==> src/rtl/noc_pkg.sv <==
// noc_pkg: shared mesh NoC definitions.
//   dir_e       - one-hot output direction, ordered {N,E,W,S,L} from MSB to LSB
//   flit_w      - flit width for a given dest-ID width and payload width
//   flit_valid  - extract the valid bit (MSB) of a flit
//   flit_dest   - extract the destination router ID field
//   flit_payload- extract the payload field
// Flit layout: {valid, dest[ID_W-1:0], payload[DATA_W-1:0]}.
// Extraction functions take the flit zero-extended to MAX_FLIT_W bits so a
// single definition serves every parameterisation; callers cast the result.
package noc_pkg;

    typedef enum logic [4:0] {
        DIR_N = 5'b10000,
        DIR_E = 5'b01000,
        DIR_W = 5'b00100,
        DIR_S = 5'b00010,
        DIR_L = 5'b00001
    } dir_e;

    localparam int MAX_FLIT_W = 64;

    function automatic int flit_w(input int id_w, input int data_w);
        return 1 + id_w + data_w;
    endfunction

    function automatic logic flit_valid(input logic [MAX_FLIT_W-1:0] flit,
                                        input int                    fw);
        return flit[fw-1];
    endfunction

    function automatic logic [MAX_FLIT_W-1:0] flit_dest(
        input logic [MAX_FLIT_W-1:0] flit,
        input int                    id_w,
        input int                    data_w
    );
        logic [MAX_FLIT_W-1:0] mask;
        mask = (MAX_FLIT_W'(1) << id_w) - MAX_FLIT_W'(1);
        return (flit >> data_w) & mask;
    endfunction

    function automatic logic [MAX_FLIT_W-1:0] flit_payload(
        input logic [MAX_FLIT_W-1:0] flit,
        input int                    data_w
    );
        logic [MAX_FLIT_W-1:0] mask;
        mask = (MAX_FLIT_W'(1) << data_w) - MAX_FLIT_W'(1);
        return flit & mask;
    endfunction

endpackage

==> src/rtl/xy_route_calc.sv <==
// xy_route_calc: combinational dimension-ordered (X then Y) route decision.
//   dest    - destination router ID of the flit
//   own_id  - ID of the router making the decision
//   route   - one-hot {N,E,W,S,L}; all zero when dest is illegal
//   illegal - dest does not name a router in this mesh
// IDs are y*MESH_X + x with row 0 on the north edge, so a smaller y is north.
module xy_route_calc
    import noc_pkg::*;
#(
    parameter int MESH_X = 4,
    parameter int MESH_Y = 4,
    parameter int ID_W   = 4
) (
    input  logic [ID_W-1:0] dest,
    input  logic [ID_W-1:0] own_id,
    output logic [4:0]      route,
    output logic            illegal
);

    localparam int unsigned MX    = MESH_X;
    localparam int unsigned NODES = MESH_X * MESH_Y;

    int unsigned d, o, dx, dy, ox, oy;

    always_comb begin
        d       = 32'(dest);
        o       = 32'(own_id);
        dx      = d % MX;
        dy      = d / MX;
        ox      = o % MX;
        oy      = o / MX;
        illegal = (d >= NODES);
        route   = '0;
        if (!illegal) begin
            if (dx > ox)      route = DIR_E;
            else if (dx < ox) route = DIR_W;
            else if (dy < oy) route = DIR_N;
            else if (dy > oy) route = DIR_S;
            else              route = DIR_L;
        end
    end

endmodule

==> src/rtl/mesh_input_port.sv <==
// mesh_input_port: buffered input port of a 2D-mesh XY router.
//   clk, rst     - clock; asynchronous active-high reset
//   flit_i       - incoming flit {valid, dest, payload}
//   grant_i      - crossbar grant, pops the head flit when it has a route
//   head_flit_o  - head entry (valid bit 0 when empty)
//   route_req_o  - one-hot {N,E,W,S,L} request for the head flit
//   consume_o    - registered pulse per flit removed (popped or dropped)
//   full_o       - buffer holds DEPTH flits
//   count_o      - occupancy
//   drop_cnt_o   - saturating count of flits dropped for an illegal dest
//   overflow_o   - sticky: a flit arrived while full with nothing leaving
//
// Handshake: flit_i carries its own valid bit and there is no ready back to
// the sender. The sender is expected to track buffer space from consume_o
// (one pulse per freed slot, one cycle after the slot frees); a flit that
// arrives with no space is lost and flagged on overflow_o. On the crossbar
// side route_req_o acts as valid and grant_i as ready: the head leaves in a
// cycle where both are set, and a grant with no request is ignored.
module mesh_input_port
    import noc_pkg::*;
#(
    parameter  int MESH_X    = 4,
    parameter  int MESH_Y    = 4,
    parameter  int ROUTER_ID = 0,
    parameter  int DATA_W    = 12,
    parameter  int DEPTH     = 4,
    localparam int ID_W      = $clog2(MESH_X * MESH_Y),
    localparam int FLIT_W    = flit_w(ID_W, DATA_W),
    localparam int CNT_W     = $clog2(DEPTH) + 1
) (
    input  logic              clk,
    input  logic              rst,
    input  logic [FLIT_W-1:0] flit_i,
    input  logic              grant_i,
    output logic [FLIT_W-1:0] head_flit_o,
    output logic [4:0]        route_req_o,
    output logic              consume_o,
    output logic              full_o,
    output logic [CNT_W-1:0]  count_o,
    output logic [7:0]        drop_cnt_o,
    output logic              overflow_o
);

    localparam int               PTR_W   = $clog2(DEPTH);
    localparam logic [CNT_W-1:0] DEPTH_C = CNT_W'(DEPTH);
    localparam logic [ID_W-1:0]  OWN_ID  = ID_W'(ROUTER_ID);

    logic [FLIT_W-1:0] mem [DEPTH];
    logic [PTR_W-1:0]  wr_ptr, rd_ptr;
    logic [CNT_W-1:0]  count;
    logic              consume_q;
    logic              overflow_q;
    logic [7:0]        drop_cnt;

    logic              head_valid;
    logic [ID_W-1:0]   head_dest;
    logic [4:0]        route_raw;
    logic              dest_illegal;
    logic              in_valid, pop, drop, remove, push, overflow_evt;

    // Head is read straight from storage: a flit written this cycle shows up
    // next cycle, never combinationally from flit_i.
    assign head_valid  = (count != '0);
    assign head_flit_o = head_valid ? mem[rd_ptr] : '0;
    assign head_dest   = ID_W'(flit_dest(MAX_FLIT_W'(head_flit_o), ID_W, DATA_W));

    xy_route_calc #(
        .MESH_X (MESH_X),
        .MESH_Y (MESH_Y),
        .ID_W   (ID_W)
    ) u_route (
        .dest    (head_dest),
        .own_id  (OWN_ID),
        .route   (route_raw),
        .illegal (dest_illegal)
    );

    assign route_req_o = head_valid ? route_raw : '0;

    assign in_valid = flit_valid(MAX_FLIT_W'(flit_i), FLIT_W);
    assign pop      = grant_i & (route_req_o != '0);
    // An illegal head never requests, so it is removed here without a grant.
    assign drop     = head_valid & dest_illegal;
    assign remove   = pop | drop;
    // A slot freed this cycle may be refilled this cycle, even when full.
    assign push         = in_valid & ((count != DEPTH_C) | remove);
    assign overflow_evt = in_valid & (count == DEPTH_C) & ~remove;

    always_ff @(posedge clk or posedge rst) begin
        if (rst) begin
            wr_ptr     <= '0;
            rd_ptr     <= '0;
            count      <= '0;
            consume_q  <= 1'b0;
            overflow_q <= 1'b0;
            drop_cnt   <= '0;
        end else begin
            if (push)   wr_ptr <= wr_ptr + PTR_W'(1);
            if (remove) rd_ptr <= rd_ptr + PTR_W'(1);
            case ({push, remove})
                2'b10:   count <= count + CNT_W'(1);
                2'b01:   count <= count - CNT_W'(1);
                default: count <= count;
            endcase
            consume_q <= remove;
            if (overflow_evt) overflow_q <= 1'b1;
            if (drop && (drop_cnt != 8'hFF)) drop_cnt <= drop_cnt + 8'd1;
        end
    end

    // Storage has no reset; entries are only observable once written.
    always_ff @(posedge clk) begin
        if (push) mem[wr_ptr] <= flit_i;
    end

    assign consume_o  = consume_q;
    assign full_o     = (count == DEPTH_C);
    assign count_o    = count;
    assign drop_cnt_o = drop_cnt;
    assign overflow_o = overflow_q;

endmodule

==> config.mk <==
export PLATFORM = asap7
export DESIGN_NAME = mesh_input_port
export DESIGN_NICKNAME = d
export VERILOG_FILES = /design/src/rtl/noc_pkg.sv /design/src/rtl/xy_route_calc.sv /design/src/rtl/mesh_input_port.sv
export SDC_FILE = /design/constraint.sdc
export NUM_CORES = 1
export LEC_CHECK = 0
export ABC_CLOCK_PERIOD_IN_PS = 525
export BUFFER_PORTS_ARGS = -buffer_cell BUFx2_ASAP7_75t_R
export CAP_MARGIN = 40
export CELL_PAD_IN_SITES_DETAIL_PLACEMENT = 0
export CELL_PAD_IN_SITES_GLOBAL_PLACEMENT = 1
export CORE_MARGIN = 2
export CORE_UTILIZATION = 48
export CORNER = TC
export CTS_BUF_LIST = BUFx4_ASAP7_75t_R BUFx8_ASAP7_75t_R
export DETAILED_ROUTE_END_ITERATION = 8
export PLACE_DENSITY_LB_ADDON = 0.2
export SLEW_MARGIN = 10
export SYNTH_ARGS = -nofsm -noshare
export SYNTH_HDL_FRONTEND = slang
export SYNTH_HIERARCHICAL = 1
export SYNTH_MINIMUM_KEEP_SIZE = 0
export SYNTH_SLANG_ARGS = --single-unit
==> constraint.sdc <==
# times in ps, capacitances in fF
create_clock -name clk -period 525 [get_ports clk]
set_clock_uncertainty 15 [all_clocks]
set_input_delay 52.5 -clock clk [delete_from_list [all_inputs] [get_ports clk]]
set_output_delay 52.5 -clock clk [all_outputs]
set_load 1 [all_outputs]
==> impl_metrics.json, run 1 <==
{
  "clk_latency_ps": 64,
  "final-hold-violation-count": 0,
  "htreeDepth": 3,
  "synthArstFlopShare_pct": 20.00,
  "io_buffer_count": 53,
  "cp-end-kind": "register",
  "vdd_ir_drop_max_v": 0.007853,
  "dieHeight_microns": 15.25,
  "power.density_cell_area_nw_per_um2": 16350,
  "total_leakage_power_nw": 51.65,
  "drt_first_iter_violations": 117,
  "postLayoutSetupSlackWorst_ps": 27.48,
  "yosys_warnings": 33,
  "crit-reg2reg-capture": "count_o[1]",
  "slew_viol_final": 0,
  "grt_remaining_overflow": 0,
  "hold_ws_ps": 3.351,
  "grt_pass1_vias": 3887,
  "max_cap_violation_count": 0,
  "syn-instance-count": 456,
  "grt_pass1_wl_microns": 1956,
  "dominant_combinational_cell_family_by_area_after_synthesis": "compound AO/OA/AOI/OAI gates",
  "ys_seq_area_share_pct": 43.28,
  "netlist_area_sq_um": 60.71,
  "layout_worst_path_cycle_share_pct": 94.77,
  "path_class": "reg2reg",
  "drt_drc_violations_left": 0,
  "coreArea_sq_um": 123.7,
  "start_kind": "register",
  "rsz0062_at_grt": "false",
  "critical_path.reg2reg.startpoint": "rd_ptr[0]",
  "cp_data_required_time_ps": 569,
  "preCtsSetupSlack_ps": 36.47,
  "synthFlopType": "DFFHQNx1",
  "vias_per_cell": 7.037,
  "cts.path.max_buffers": 2,
  "antenna_cells_inserted": 0,
  "final_layout_size_suffix_gt1_share_pct": 42.73,
  "max_freq_mhz": 2010,
  "worstPathMaxFanout": 17,
  "design.die.area_sq_um": 232.4,
  "track_usage_pct": 6.592,
  "setup_viol": 0,
  "clock_sink_count": 85,
  "depth_of_the_worst_register_to_register_path": 12,
  "floorplan.initialDensity_pct": 49.06,
  "antenna_violating_nets_post_route": 0,
  "share_of_the_synthesized_area_in_compound_gates_ao_oa_aoi_oai_pct": 27.14,
  "overall_routed_net_length_microns": 1273,
  "timing.critical_path.arrival_ps": 541,
  "final.fill_count": 693,
  "drt_pass1_iterations": 3,
  "post-cts-setup-buffer-count": 0,
  "layout.nets": 558,
  "grt_start_max_net_pins": 47,
  "cts-root-buf": "BUFx4",
  "path_category_of_the_worst_min_delay_check": "in2async",
  "clkSlewWorstSetupHoldPaths_ps": 26,
  "syn_area_per_cell_sq_um": 0.1331,
  "detail_routed_net_length_per_standard_cell_microns": 2.037,
  "regToRegSetupSlack_ps": 27,
  "synthDistinctLibCells": 32,
  "synth_fa_ha_area_share_pct": 0.6484,
  "synth_top_area_cells": "DFFHQNx1 (33%), DFFASRHQNx1 (11%), OA211x2 (7.9%)",
  "synth_simple_gate_area_share_pct": 13.74,
  "ios": 56,
  "yosys.area.top_type": "DFFHQNx1",
  "global_placer_s_final_weighted_congestion": 0.5393,
  "placement_rows": 41,
  "outcome": "finished clean",
  "detailedPlacementHpwl_microns": 843,
  "cts_tree": "built",
  "worstMarginPinSlew_ps": 146.5,
  "setup_total_negative_slack_ps": 0,
  "die_width_microns": 15.25,
  "vias": 4398,
  "relative_slew_slack_pct": 54.22,
  "xor_xnor_fraction_of_synth_area_pct": 3.170,
  "finish.utilization_pct": 55.69,
  "yosys.area.top_type_share_pct": 32.66,
  "period_minus_slack_ps": 497.5,
  "total_of_flip_flops_plus_latches_after_synthesis": 85,
  "area_growth_pct": 13.50,
  "cts_buffers": 9,
  "worst_setup_path_startpoint": "rd_ptr[0]"
}
==> what timing repair did <==
item | 4_1_cts | 5_1_grt
gates resized for setup | 0 | 0
hold buffers | 12 | 2
endpoints found under the hold margin | 27 | 5
==> logic make-up after synthesis <==
kind of cell,count (synthesis)
other,3
AOI/OAI and AO/OA,140
adders and majority gates,3
DFF,85
and+or+nand+nor,87
xor gates and xnor gates,12
buffers and inverters,126
==> how the worst max path moves through the flow <==
stage / to / slack, ps / cells after the start
CTS: wr_ptr[1] / 30 / 12
detailed placement: count_o[1] / 36 / 12
global route: wr_ptr[1] / 15 / 12
finish: count_o[1] / 27 / 12
floorplan: mem[1][0] / 31 / 13
global placement: count_o[1] / 42 / 12
==> cells in the final DEF (no fill, tap or decap), types with 2 or more instances in the layout <==
cell,synthesis,final
INVx1,91,91
DFFHQNx1,68,68
BUFx2,23,67
OA211x2,41,41
NAND2x1,41,41
AO32x2,36,36
AO32x1,28,28
OA21x2,22,22
DFFASRHQNx1,17,17
TIEHIx1,1,17
BUFx3,4,16
XNOR2x2,12,12
AND2x2,10,10
AND3x1,9,9
BUFx4,0,9
TIELOx1,2,9
NOR2x1,8,8
OAI21x1,6,6
OR4x1,4,4
OR2x2,3,3
AO21x1,3,3
AOI21x1,3,3
BUFx8,0,3
MAJx2,3,3
AND2x4,3,3
OR5x1,2,2
AND4x1,2,2
INVx3,0,2
INVx2,0,2
==> metal layers <==
| layer | part of all wire [%] | track usage, % | routed length [microns] |
|---|---|---|---|
| M7 | 0 | 0 | 0 |
| M6 | 0 | 0 | 0 |
| M5 | 3.0 | 2.031 | 38 |
| M4 | 7.3 | 1.862 | 93 |
| M3 | 49 | 13.08 | 627 |
| M2 | 40 | 15.13 | 514 |
==> sequential cells by signal (all words and copies together), names as in the netlist <==
register	flops
consume_o	1
count_o	3
drop_cnt_o	8
mem	68
overflow_o	1
rd_ptr	2
wr_ptr	2
==> area by class of cell <==
cell class                 instances  area [sq um]  share of cell area, %
clock buffer                      12         1.443                  2.095
clock inverter                     4        0.2624                 0.3809
inverter                          91         3.980                  5.777
multi-input combinational        242         27.13                  39.38
sequential                        85         26.27                  38.13
tap                               82         2.391                  3.470
tie                               26         1.137                  1.650
timing repair buffer              83         6.284                  9.120
==> cell usage after synthesis (9+ instances only) <==
cell type and n:
DFFASRHQNx1 17, NAND2x1 41, OA21x2 22, XNOR2x2 12, OA211x2 41, AO32x2 36, DFFHQNx1 68, BUFx2 23
AO32x1 28, INVx1 91, AND3x1 9, AND2x2 10
==> stage by stage <==
stage | cell area, sq um | total power (W) | cells
6_report | 68.91 | 0.001126 | 625
5_1_grt | 68.91 | 0.001172 | 625
4_1_cts | 68.76 | 0.001132 | 623
3_5_place_dp | 66.18 | 0.001019 | 595
3_3_place_gp | 66.18 | 0.001011 | 595
2_1_floorplan | 61.72 | 0.0009125 | 479
==> where the power goes <==
group,switching [W],internal (W),total (W)
clock network,0.0000652,0.0000524,0.000118
logic,0.000281,0.000325,0.000606
registers,0.0000552,0.000348,0.000403
total,0.000401,0.000725,0.00113
==> critical path, stage by stage, from the launching register on <==
cell	delay, ps
DFFASRHQNx1	65
BUFx3	38
NAND2x1	21
OA211x2	28
OA21x2	26
XNOR2x2	37
AND2x4	23
AND3x4	25
OR4x1	37
OA211x2	50
BUFx3	42
OR4x1	40
OA211x2	38
Power figures use the tool's default switching activity.
==> inputs of run 2 (changes only) <==
--- a/config.mk
+++ b/config.mk
@@ -11,7 +11,7 @@
 export CELL_PAD_IN_SITES_DETAIL_PLACEMENT = 0
 export CELL_PAD_IN_SITES_GLOBAL_PLACEMENT = 1
 export CORE_MARGIN = 2
-export CORE_UTILIZATION = 48
+export CORE_UTILIZATION = 37
 export CORNER = TC
 export CTS_BUF_LIST = BUFx4_ASAP7_75t_R BUFx8_ASAP7_75t_R
 export DETAILED_ROUTE_END_ITERATION = 8
==> run 2 against run 1 <==
Compared with the run above: combinational power shrank 1%; fmax shrank 0.90%; critical path depth shrank 2; final cell count grew 1.3%; register-to-register slack lost 5 ps; wire length grew 0.86%; non-clock buffer count shrank 2; via count shrank 1.2%; clock power shrank 3%; critical path type unchanged; critical endpoint is now mem[0][8]; largest cell class unchanged; largest power group unchanged.
==> impl_metrics.json, run 2 (synthesis gave the netlist of run 1 again) <==
{
  "outcome": "finished clean",
  "vias_per_cell": 6.863,
  "final-hold-violation-count": 0,
  "numPlacedInstances": 600,
  "dr_wl_m3_microns": 601,
  "setup_viol": 0,
  "global_placer_s_final_weighted_congestion": 0.5307,
  "max_freq_mhz": 1992,
  "layout.nets": 556,
  "timing.critical_path.slowest_stage_cell": "DFFASRHQNx1",
  "path_cells": "BUFx6f, NAND2x1, OA211x2, OA21x2, XNOR2x2, AND3x4, OR4x1, OA211x2, OAI21x1, AO32x2",
  "cts.path.max_buffers": 2,
  "layout_worst_path_cycle_share_pct": 95.63,
  "timing.critical_path.arrival_ps": 541,
  "total_leakage_power_nw": 51.18,
  "stdcell_area_sq_um": 69.39,
  "worstPathMaxFanout": 52,
  "start_kind": "register",
  "power.density_cell_area_nw_per_um2": 16080,
  "cts_buffers": 9,
  "detailedPlacementHpwl_microns": 846.4,
  "cp_data_required_time_ps": 564,
  "cts-root-buf": "BUFx4",
  "final_layout_size_suffix_gt1_share_pct": 42.51,
  "preCtsSetupSlack_ps": 17.79,
  "layout_common_cells": "INVx1 (91), BUFx2 (70), DFFHQNx1 (68), OA211x2 (41), NAND2x1 (41)",
  "worst_path_largest_cell_delay_ps": 72,
  "ios": 56,
  "slew_viol_final": 0,
  "path_class": "reg2reg",
  "vdd_ir_drop_max_v": 0.003964,
  "grt_remaining_overflow": 0,
  "drt_pass1_iterations": 4,
  "largest_register_ffs": 68,
  "track_usage_pct": 5.531,
  "finalPower_w": 0.001116,
  "max_flop_register": "mem",
  "drt_drc_violations_left": 0,
  "detail_routed_net_length_per_standard_cell_microns": 2.028,
  "antenna_cells_inserted": 0,
  "setup_total_negative_slack_ps": 0,
  "vias": 4344,
  "htreeDepth": 3,
  "clock_sink_count": 85,
  "area_growth_pct": 14.29,
  "grt_pass1_wl_microns": 2004,
  "cp_common_cell": "OA211x2",
  "hold-path-cell-count": 2,
  "relative_slew_slack_pct": 53.61,
  "antenna_violating_nets_post_route": 0,
  "io_buffer_count": 53,
  "grt_start_max_net_pins": 65,
  "die_width_microns": 16.81,
  "design.die.area_sq_um": 282.5,
  "dieHeight_microns": 16.81,
  "grt_pass1_vias": 3934,
  "routed.top_layer": "M5",
  "path_category_of_the_worst_min_delay_check": "in2reg",
  "post_cts_resized": 0,
  "drt_first_iter_violations": 125,
  "depth_of_the_worst_register_to_register_path": 10,
  "layout.cells.most_common": "INVx1",
  "m2Wirelength_microns": 558,
  "worstMarginPinSlew_ps": 148.5,
  "clk_latency_ps": 69,
  "final_cells": 633,
  "coreArea_sq_um": 158.3,
  "cp-end-kind": "register",
  "clkSlewWorstSetupHoldPaths_ps": 29,
  "dr_wl_m4_microns": 86,
  "postLayoutSetupSlackWorst_ps": 22.95,
  "max_cap_violation_count": 0,
  "period_minus_slack_ps": 502.1,
  "rsz0062_at_grt": "false",
  "cts_tree": "built",
  "detailed_place.area_sq_um": 66.15,
  "post-cts-setup-buffer-count": 0,
  "placement_rows": 46,
  "floorplan.initialDensity_pct": 38.36,
  "overall_routed_net_length_microns": 1284
}
[run 2: changes by cell type in the layout (fill, tap and decap cells not counted)]
cell,before,now
BUFx3,16,9
BUFx2,67,70
BUFx8,3,0
BUFx6f,0,2
CKINVDCx5p33,0,2
BUFx4,9,10
INVx2,2,1
INVx3,2,1
INVx4,0,1
INVx6,0,1
[run 2: worst max-delay path: cells and delay by family, from the launching register on]
kind / cells / cell delay (ps)
buffers and inverters: 1 / 42
AND/OR/NAND/NOR: 3 / 89
XOR/XNOR: 1 / 38
flip-flops: 1 / 72
AO/OA/AOI/OAI: 5 / 221
[run 2: per-layer routing]
layer	track usage, %	vias up
M1	-	1722
M2	13.02	2396
M3	10.46	186
M4	1.776	40
M5	1.659	0
M6	0	0
M7	0	-
[run 2: path summary, 6_finish.rpt]
kind / start / to / slack [ps]
max reg2reg: rd_ptr[0] / mem[0][8] / 23
min in group asynchronous: rst / drop_cnt_o[3] / 16
min reg2reg: mem[3][16] / mem[3][16] / 35
min: flit_i[16] / overflow_o / 9
max in group asynchronous: rst / drop_cnt_o[7] / 447
max: rd_ptr[0] / mem[0][8] / 23
[run 2: final cells by class]
class | instances | area, sq um
fill | 846 | 88.89
multi-input combinational | 242 | 27.13
sequential | 85 | 26.27
timing repair buffer | 81 | 6.182
inverter | 91 | 3.980
tap | 92 | 2.683
tie | 26 | 1.137
clock buffer | 10 | 1.021
clock inverter | 6 | 0.9769
[run 2: power breakdown]
| part | internal (W) | total, W | switching [W] |
|---|---|---|---|
| clock | 0.0000407 | 0.000114 | 0.0000730 |
| sequential | 0.000348 | 0.000402 | 0.0000544 |
| combinational | 0.000322 | 0.000600 | 0.000278 |
[run 2: repair_timing]
item | in CTS | in global routing
endpoints found under the setup margin | 0 | 2
hold endpoints to repair | 50 | 8
hold buffers | 15 | 2
[run 2: per-stage QoR]
stage	utilization [%]	hold WS [ps]
finish	43.84	9.055
global route	43.84	6.288
CTS	43.75	0.5368
detailed placement	41.79	35.81
global placement	41.79	35.85
floorplan	-	34.20
